<file path="config.mk">
export PLATFORM = asap7
export DESIGN_NAME = muldiv_ctrl_flat
export DESIGN_NICKNAME = d
export VERILOG_FILES = /design/src/rtl/muldiv_pkg.sv /design/src/rtl/muldiv_if.sv /design/src/rtl/muldiv_step.sv /design/src/rtl/muldiv_ctrl.sv /design/src/flat_wrapper.sv
export SDC_FILE = /design/constraint.sdc
export NUM_CORES = 1
export LEC_CHECK = 0
export CAP_MARGIN = 15
export CORE_MARGIN = 1
export CORE_UTILIZATION = 66
export CORNER = BC
export CTS_BUF_LIST = BUFx8_ASAP7_75t_R
export DETAILED_ROUTE_END_ITERATION = 7
export DONT_BUFFER_PORTS = 1
export GPL_TIMING_DRIVEN = 0
export PLACE_DENSITY = 0.85
export RECOVER_POWER = 100
export SLEW_MARGIN = 10
export SYNTH_ARGS = -nofsm -noshare
export SYNTH_HDL_FRONTEND = slang
export SYNTH_SLANG_ARGS = --single-unit
</file>
<file path="constraint.sdc">
# times in ps, capacitances in fF
create_clock -name clk -period 660 [get_ports clk]
set_input_delay 132 -clock clk [delete_from_list [all_inputs] [get_ports clk]]
set_output_delay 132 -clock clk [all_outputs]
set_load 3 [all_outputs]
</file>
<file path="src/rtl/muldiv_pkg.sv">
// Shared encodings, FSM states and constants for the iterative HI/LO multiply/divide unit.
package muldiv_pkg;

    typedef enum logic [1:0] {
        OpMultu = 2'b00,
        OpMult  = 2'b01,
        OpDivu  = 2'b10,
        OpDiv   = 2'b11
    } op_e;

    typedef enum logic [1:0] {
        StIdle = 2'b00,
        StRun  = 2'b01,
        StDone = 2'b10
    } state_e;

    localparam int unsigned ITER_N  = 32;
    localparam int unsigned EARLY_N = 16;
    localparam logic [31:0] DIV0_LO = 32'hFFFF_FFFF;

    // Magnitude of a signed operand; unsigned ops pass through untouched.
    function automatic logic [31:0] abs32(input logic [31:0] v, input logic is_signed);
        return (is_signed && v[31]) ? (~v + 32'd1) : v;
    endfunction

endpackage

</file>
<file path="src/rtl/muldiv_if.sv">
// Pipeline-facing signal bundle of the mul/div unit; master is the EX stage, slave the unit.
interface muldiv_if;
    logic        start;
    logic [1:0]  op;
    logic [31:0] opA;
    logic [31:0] opB;
    logic        flush;
    logic        mf_req;
    logic        mf_sel;
    logic        stall;
    logic        busy;
    logic        done;
    logic [31:0] hi;
    logic [31:0] lo;
    logic [31:0] mf_data;

    modport master (
        output start, op, opA, opB, flush, mf_req, mf_sel,
        input  stall, busy, done, hi, lo, mf_data
    );

    modport slave (
        input  start, op, opA, opB, flush, mf_req, mf_sel,
        output stall, busy, done, hi, lo, mf_data
    );
endinterface

</file>
<file path="src/rtl/muldiv_step.sv">
// One combinational radix-2 iteration: shift-add multiply or restoring divide on {hi, lo}.
module muldiv_step (
    input  logic        i_is_div,
    input  logic [31:0] i_hi,
    input  logic [31:0] i_lo,
    input  logic [31:0] i_opnd,
    output logic [31:0] o_hi,
    output logic [31:0] o_lo
);
    logic [32:0] w_sum;
    logic [32:0] w_shift;
    logic [32:0] w_diff;

    always_comb begin
        w_sum   = {1'b0, i_hi} + (i_lo[0] ? {1'b0, i_opnd} : 33'd0);
        w_shift = {i_hi, i_lo[31]};
        w_diff  = w_shift - {1'b0, i_opnd};
        o_hi    = w_sum[32:1];
        o_lo    = {w_sum[0], i_lo[31:1]};
        if (i_is_div) begin
            // Borrow out of bit 32 means the partial remainder is smaller than the divisor.
            if (!w_diff[32]) begin
                o_hi = w_diff[31:0];
                o_lo = {i_lo[30:0], 1'b1};
            end else begin
                o_hi = w_shift[31:0];
                o_lo = {i_lo[30:0], 1'b0};
            end
        end
    end
endmodule

</file>
<file path="src/rtl/muldiv_ctrl.sv">
// Multi-cycle MIPS HI/LO multiply/divide controller with pipeline stall and flush.
// Optional build macro MULDIV_EARLY_OUT_EN: multiplies with |opB| < 2^16 finish after 16 steps.
module muldiv_ctrl
    import muldiv_pkg::*;
(
    input logic     clk,
    input logic     rst,
    muldiv_if.slave bus
);
    state_e      r_state;
    state_e      w_state_nxt;
    logic [5:0]  r_cnt;
    logic        r_is_div;
    logic        r_neg_main;
    logic        r_neg_rem;
    logic        r_div0;
    logic [31:0] r_opnd;
    logic [31:0] r_acc_hi;
    logic [31:0] r_acc_lo;
    logic [31:0] r_hi;
    logic [31:0] r_lo;
`ifdef MULDIV_EARLY_OUT_EN
    logic        r_early;
`endif

    op_e         w_op;
    logic        w_signed;
    logic        w_is_div;
    logic        w_accept;
    logic        w_last;
    logic [31:0] w_mag_a;
    logic [31:0] w_mag_b;
    logic [31:0] w_step_hi;
    logic [31:0] w_step_lo;
    logic [63:0] w_prod;
    logic [31:0] w_quo;
    logic [31:0] w_rem;
    logic [31:0] w_res_hi;
    logic [31:0] w_res_lo;

    assign w_op     = op_e'(bus.op);
    assign w_signed = (w_op == OpMult) || (w_op == OpDiv);
    assign w_is_div = (w_op == OpDivu) || (w_op == OpDiv);
    assign w_mag_a  = abs32(bus.opA, w_signed);
    assign w_mag_b  = abs32(bus.opB, w_signed);
    assign w_accept = (r_state == StIdle) && bus.start && !bus.flush;

`ifdef MULDIV_EARLY_OUT_EN
    assign w_last = (r_cnt == 6'(ITER_N - 1)) || (r_early && (r_cnt == 6'(EARLY_N - 1)));
`else
    assign w_last = (r_cnt == 6'(ITER_N - 1));
`endif

    muldiv_step u_step (
        .i_is_div (r_is_div),
        .i_hi     (r_acc_hi),
        .i_lo     (r_acc_lo),
        .i_opnd   (r_opnd),
        .o_hi     (w_step_hi),
        .o_lo     (w_step_lo)
    );

    always_ff @(posedge clk) begin
        if (rst) begin
            r_state <= StIdle;
        end else begin
            r_state <= w_state_nxt;
        end
    end

    always_comb begin
        w_state_nxt = r_state;
        bus.busy    = (r_state != StIdle);
        bus.stall   = (r_state != StIdle) && (bus.start || bus.mf_req) && !bus.flush;
        bus.done    = 1'b0;
        unique case (r_state)
            StIdle: begin
                if (w_accept) begin
                    w_state_nxt = StRun;
                end
            end
            StRun: begin
                if (bus.flush) begin
                    w_state_nxt = StIdle;
                end else if (w_last) begin
                    w_state_nxt = StDone;
                end
            end
            StDone: begin
                w_state_nxt = StIdle;
                bus.done    = !bus.flush;
            end
            default: w_state_nxt = StIdle;
        endcase
    end

    // Sign correction applied to the unsigned iteration result in the DONE cycle.
    always_comb begin
        w_prod = {r_acc_hi, r_acc_lo};
`ifdef MULDIV_EARLY_OUT_EN
        if (r_early) begin
            w_prod = {16'h0000, r_acc_hi, r_acc_lo[31:16]};
        end
`endif
        if (r_neg_main) begin
            w_prod = ~w_prod + 64'd1;
        end
        w_quo = r_neg_main ? (~r_acc_lo + 32'd1) : r_acc_lo;
        w_rem = r_neg_rem ? (~r_acc_hi + 32'd1) : r_acc_hi;
        if (r_div0) begin
            w_quo = DIV0_LO;
        end
        if (r_is_div) begin
            w_res_hi = w_rem;
            w_res_lo = w_quo;
        end else begin
            w_res_hi = w_prod[63:32];
            w_res_lo = w_prod[31:0];
        end
    end

    always_ff @(posedge clk) begin
        if (rst) begin
            r_cnt      <= '0;
            r_is_div   <= 1'b0;
            r_neg_main <= 1'b0;
            r_neg_rem  <= 1'b0;
            r_div0     <= 1'b0;
            r_opnd     <= '0;
            r_acc_hi   <= '0;
            r_acc_lo   <= '0;
            r_hi       <= '0;
            r_lo       <= '0;
`ifdef MULDIV_EARLY_OUT_EN
            r_early    <= 1'b0;
`endif
        end else begin
            if (w_accept) begin
                r_cnt      <= '0;
                r_is_div   <= w_is_div;
                r_neg_main <= w_signed && (bus.opA[31] ^ bus.opB[31]);
                r_neg_rem  <= w_signed && bus.opA[31];
                r_div0     <= w_is_div && (bus.opB == 32'd0);
                r_opnd     <= w_is_div ? w_mag_b : w_mag_a;
                r_acc_hi   <= '0;
                r_acc_lo   <= w_is_div ? w_mag_a : w_mag_b;
`ifdef MULDIV_EARLY_OUT_EN
                r_early    <= !w_is_div && (w_mag_b[31:16] == 16'h0000);
`endif
            end
            if ((r_state == StRun) && !bus.flush) begin
                r_acc_hi <= w_step_hi;
                r_acc_lo <= w_step_lo;
                r_cnt    <= r_cnt + 6'd1;
            end
            if ((r_state == StDone) && !bus.flush) begin
                r_hi <= w_res_hi;
                r_lo <= w_res_lo;
            end
        end
    end

    assign bus.hi      = r_hi;
    assign bus.lo      = r_lo;
    assign bus.mf_data = bus.mf_sel ? r_lo : r_hi;

endmodule

</file>
<file path="src/flat_wrapper.sv">
// flat-port wrapper written by rule: the top's interface ports become plain ports
module muldiv_ctrl_flat import muldiv_pkg::*;
  (clk, rst, bus_start, bus_op, bus_opA, bus_opB, bus_flush, bus_mf_req, bus_mf_sel, bus_stall, bus_busy, bus_done, bus_hi, bus_lo, bus_mf_data);
  muldiv_if bus_i ();
  input logic clk;
  input logic rst;
  input wire logic [$bits(bus_i.start)-1:0] bus_start;
  input wire logic [$bits(bus_i.op)-1:0] bus_op;
  input wire logic [$bits(bus_i.opA)-1:0] bus_opA;
  input wire logic [$bits(bus_i.opB)-1:0] bus_opB;
  input wire logic [$bits(bus_i.flush)-1:0] bus_flush;
  input wire logic [$bits(bus_i.mf_req)-1:0] bus_mf_req;
  input wire logic [$bits(bus_i.mf_sel)-1:0] bus_mf_sel;
  output wire logic [$bits(bus_i.stall)-1:0] bus_stall;
  output wire logic [$bits(bus_i.busy)-1:0] bus_busy;
  output wire logic [$bits(bus_i.done)-1:0] bus_done;
  output wire logic [$bits(bus_i.hi)-1:0] bus_hi;
  output wire logic [$bits(bus_i.lo)-1:0] bus_lo;
  output wire logic [$bits(bus_i.mf_data)-1:0] bus_mf_data;
  assign bus_i.start = bus_start;
  assign bus_i.op = bus_op;
  assign bus_i.opA = bus_opA;
  assign bus_i.opB = bus_opB;
  assign bus_i.flush = bus_flush;
  assign bus_i.mf_req = bus_mf_req;
  assign bus_i.mf_sel = bus_mf_sel;
  assign bus_stall = bus_i.stall;
  assign bus_busy = bus_i.busy;
  assign bus_done = bus_i.done;
  assign bus_hi = bus_i.hi;
  assign bus_lo = bus_i.lo;
  assign bus_mf_data = bus_i.mf_data;
  muldiv_ctrl u_core (.clk(clk), .rst(rst), .bus(bus_i));
endmodule
</file>
==> impl_metrics.tcl <==
set metrics [dict create \
    maxCapViolCount 0 \
    slew_headroom_pct 77.6 \
    yosysTopAreaCell "DFFHQNx1" \
    crit_family "compound AO/OA/AOI/OAI gates" \
    min_to "u_core.bus.hi[27]$_SDFFE_PP0P_" \
    final_common_cell "XNOR2x2" \
    clockBufferDepth 2 \
    syn_avg_cell_area_um2 0.117 \
    ys.flop_type "DFFHQNx1" \
    outcome "finished clean" \
    rows 73 \
    syn-instance-count 2233 \
    hold_slack_ps 43.4 \
    netlist.area_leader.share_pct 19.3 \
    dr_wl_m3_um 3610 \
    cp.arrival_ps 620 \
    n_antenna_cell 0 \
    cts-buffers-inserted 17 \
    setup_violations 0 \
    syn-cell-area_um2 260 \
    wl_m2_um 2310 \
    die-width_um 21.9 \
    coreArea_um2 391 \
    drv_slew 0 \
    clock-root-buffer "BUFx8" \
    r2r-end "u_core.r_acc_hi[31]$_SDFFE_PP0P_" \
    start_util_pct 66.6 \
    rsz0062_at_grt "no" \
    clock_latency_ps 56 \
    synth-compound-area-share_pct 29.6 \
    fin_setup_tns_ps 0 \
    hold_depth 2 \
    finalClockSkew_ps 6.91 \
    vdd_drop_max_uv 2220 \
    vias_per_cell 9.20 \
    period_share_pct 86.5 \
    ys_ff_latch 172 \
    critPathKind "register to register" \
    finalNetCount 2326 \
    synth-simple-area-share_pct 24.6 \
    max_freq_mhz 1750 \
    wl_m4_um 1360 \
    nFillCells 2005 \
    grt_pass1_wl_um 11200 \
    synth.area.top_cells "DFFHQNx1 19%, XNOR2x2 14%, AO21x1 7.3%" \
    cts_tree "built" \
    place_area_um2 264 \
    gp_congestion 0.679 \
    rrSetupSlack_ps 89 \
    wl_um 7740 \
    r2r_start "u_core.r_acc_lo[0]$_SDFFE_PP0P_" \
    num_vias 22200 \
    worstPathCellList "BUFx2, BUFx2, BUFx2, BUFx2, BUFx2, BUFx2, OR2x2, FAx1, INVx1, AO221x1, OA21x2, OA21x2, OAI22x1, AO21x1, AO21x1, AO21x1, OA211x2, OA211x2, OA21x2, AO22x1" \
    firstDrtPassIters 4 \
    path_clk_slew_ps 16 \
    area_growth_pct 4.09 \
    drcViolationCount 0 \
    wl_per_cell_um 3.21 \
    synth_fa_ha_area_share_pct 2.12 \
    pin_count 171 \
    ys_types 42 \
    reg2regPathDepth 20 \
    hold_start "u_core.bus.hi[27]$_SDFFE_PP0P_" \
    cp-end-kind "register" \
    cts_resized 0 \
    overflow 0 \
    hold_path_class "register to register" \
    p_leak_uw 0.204 \
    grtUsageTotal_pct 18.9 \
    grt_pass1_vias 19100 \
    crit_buf_inv 7 \
    final_area_um2 271 \
    required_ps 709 \
    synth_comb_area_leader "compound AO/OA/AOI/OAI gates" \
    dieArea_um2 478 \
    h-tree-depth 4 \
    syn_nets 2307 \
    period_minus_slack_ps 571 \
    drt_iter0_drc 746 \
    hold_buffers 0 \
    grt_max_degree 19 \
    drive_gt1_share_pct 45.6 \
    tightest_slew_ps 71.6 \
    max_stage_delay_ps 50 \
    worst_setup_path_start_kind "register" \
    die_y_um 21.9 \
    worstPathMaxFanout 10 \
    power_density_nw_per_um2 4410 \
    place_hpwl_um 6250 \
    ant_nets 0 \
    worst_path_most_repeated_cell "BUFx2" \
    synthXorXnorAreaFrac_pct 16.2 \
    finalHoldViolations 0 \
    cts_num_sinks 172 \
    async_flop_share_pct 0 \
    yosys_warnings 1 \
    mostFrequentLayoutCells "223 x XNOR2x2, 217 x AO21x1, 192 x AND2x2" \
    cts_setup_buffers 0 \
    io_buffers 0 \
    yosysSeqAreaShare_pct 19.3 \
    slowest_stage "DFFHQNx1" \
]
## state kept, by name, summed over array words and instances, names as in the netlist
| register | count |
|---|---|
| u_core.r_neg_rem | 1 |
| u_core.r_opnd | 32 |
| u_core.bus.lo | 32 |
| u_core.r_acc_lo | 32 |
| u_core.r_neg_main | 1 |
| u_core.bus.hi | 32 |
| u_core.r_cnt | 6 |
| u_core.r_state | 2 |
| u_core.r_acc_hi | 32 |
| u_core.r_div0 | 1 |
| u_core.r_is_div | 1 |
## power breakdown
group	internal [uW]	leakage, uW	total [uW]	switching, uW
Combinational	217	0.171	430	213
Clock	152	0.00437	341	190
Sequential	409	0.0283	423	14.1
Total	778	0.204	1190	416
## per-layer routing
layer | share of wire (%) | vias up | GRT usage [%]
M1 | - | 7785 | -
M2 | 30 | 11600 | 41.4
M3 | 47 | 2434 | 37.8
M4 | 18 | 331 | 6.34
M5 | 5.6 | 17 | 6.60
M6 | 0.23 | 8 | 0.104
M7 | 0.090 | - | 0.176
## kinds of logic (layout without fill, tap and decap cells)
family,Yosys count,count (layout)
and+or+nand+nor,713,713
AOI/OAI and AO/OA,679,679
buffers and inverters,365,397
xor gates and xnor gates,263,263
DFF,172,172
adders and majority gates,41,41
## worst reg2reg max path, stage delays in order, from the launching register on
cell and delay (ps):
DFFHQNx1 50, BUFx2 37, BUFx2 37, BUFx2 36, BUFx2 38, BUFx2 37
BUFx2 38, OR2x2 26, FAx1 17, INVx1 16, AO221x1 22, OA21x2 16
OA21x2 18, OAI22x1 15, AO21x1 26, AO21x1 29, AO21x1 24, OA211x2 28
OA211x2 23, OA21x2 17, AO22x1 17
## cells in the mapped netlist (36+ instances only)
cell type  number
OA21x2        142
NAND2x1       142
OR2x2          69
AND4x1         39
OA211x2        69
DFFHQNx1      172
BUFx2         180
OR3x1          68
AOI21x1        36
INVx1         182
AND3x1         78
XNOR2x2       223
NOR2x1         89
MAJx2          39
AO21x1        217
AND2x2        192
AO221x1        50
XOR2x2         38
## worst max path at each step
stage	start	cells past startpoint	slack (ps)	to
floorplan	u_core.r_acc_lo[0]$_SDFFE_PP0P_	20	179	u_core.r_acc_hi[31]$_SDFFE_PP0P_
global placement	u_core.r_acc_lo[0]$_SDFFE_PP0P_	20	117	u_core.r_acc_hi[31]$_SDFFE_PP0P_
detailed placement	u_core.r_acc_lo[0]$_SDFFE_PP0P_	20	113	u_core.r_acc_hi[31]$_SDFFE_PP0P_
CTS	u_core.r_acc_lo[0]$_SDFFE_PP0P_	20	115	u_core.r_acc_hi[31]$_SDFFE_PP0P_
global route	u_core.r_acc_lo[0]$_SDFFE_PP0P_	20	87	u_core.r_acc_hi[31]$_SDFFE_PP0P_
finish	u_core.r_acc_lo[0]$_SDFFE_PP0P_	20	89	u_core.r_acc_hi[31]$_SDFFE_PP0P_
## metrics by stage
stage                     setup slack (ps)  std cells  power [uW]  util, %
after floorplan                        179       2233         806        -
after global placement                 117       2379         854     67.7
after detailed placement               113       2379         858     67.7
after CTS                              115       2411        1180     69.3
after global routing                  86.5       2411        1210     69.3
final                                 88.9       2411        1190     69.3
## area by class of cell
cell class / count / area, um^2 / share of cell area, %
clock inverter: 13 / 3.11 / 1.15
buffer: 183 / 13.5 / 4.98
sequential: 172 / 50.2 / 18.5
multi-input combinational: 1696 / 189 / 69.6
tap: 146 / 4.26 / 1.57
clock buffer: 19 / 3.32 / 1.23
inverter: 182 / 7.96 / 2.94
(Power assumes the default switching activity.)
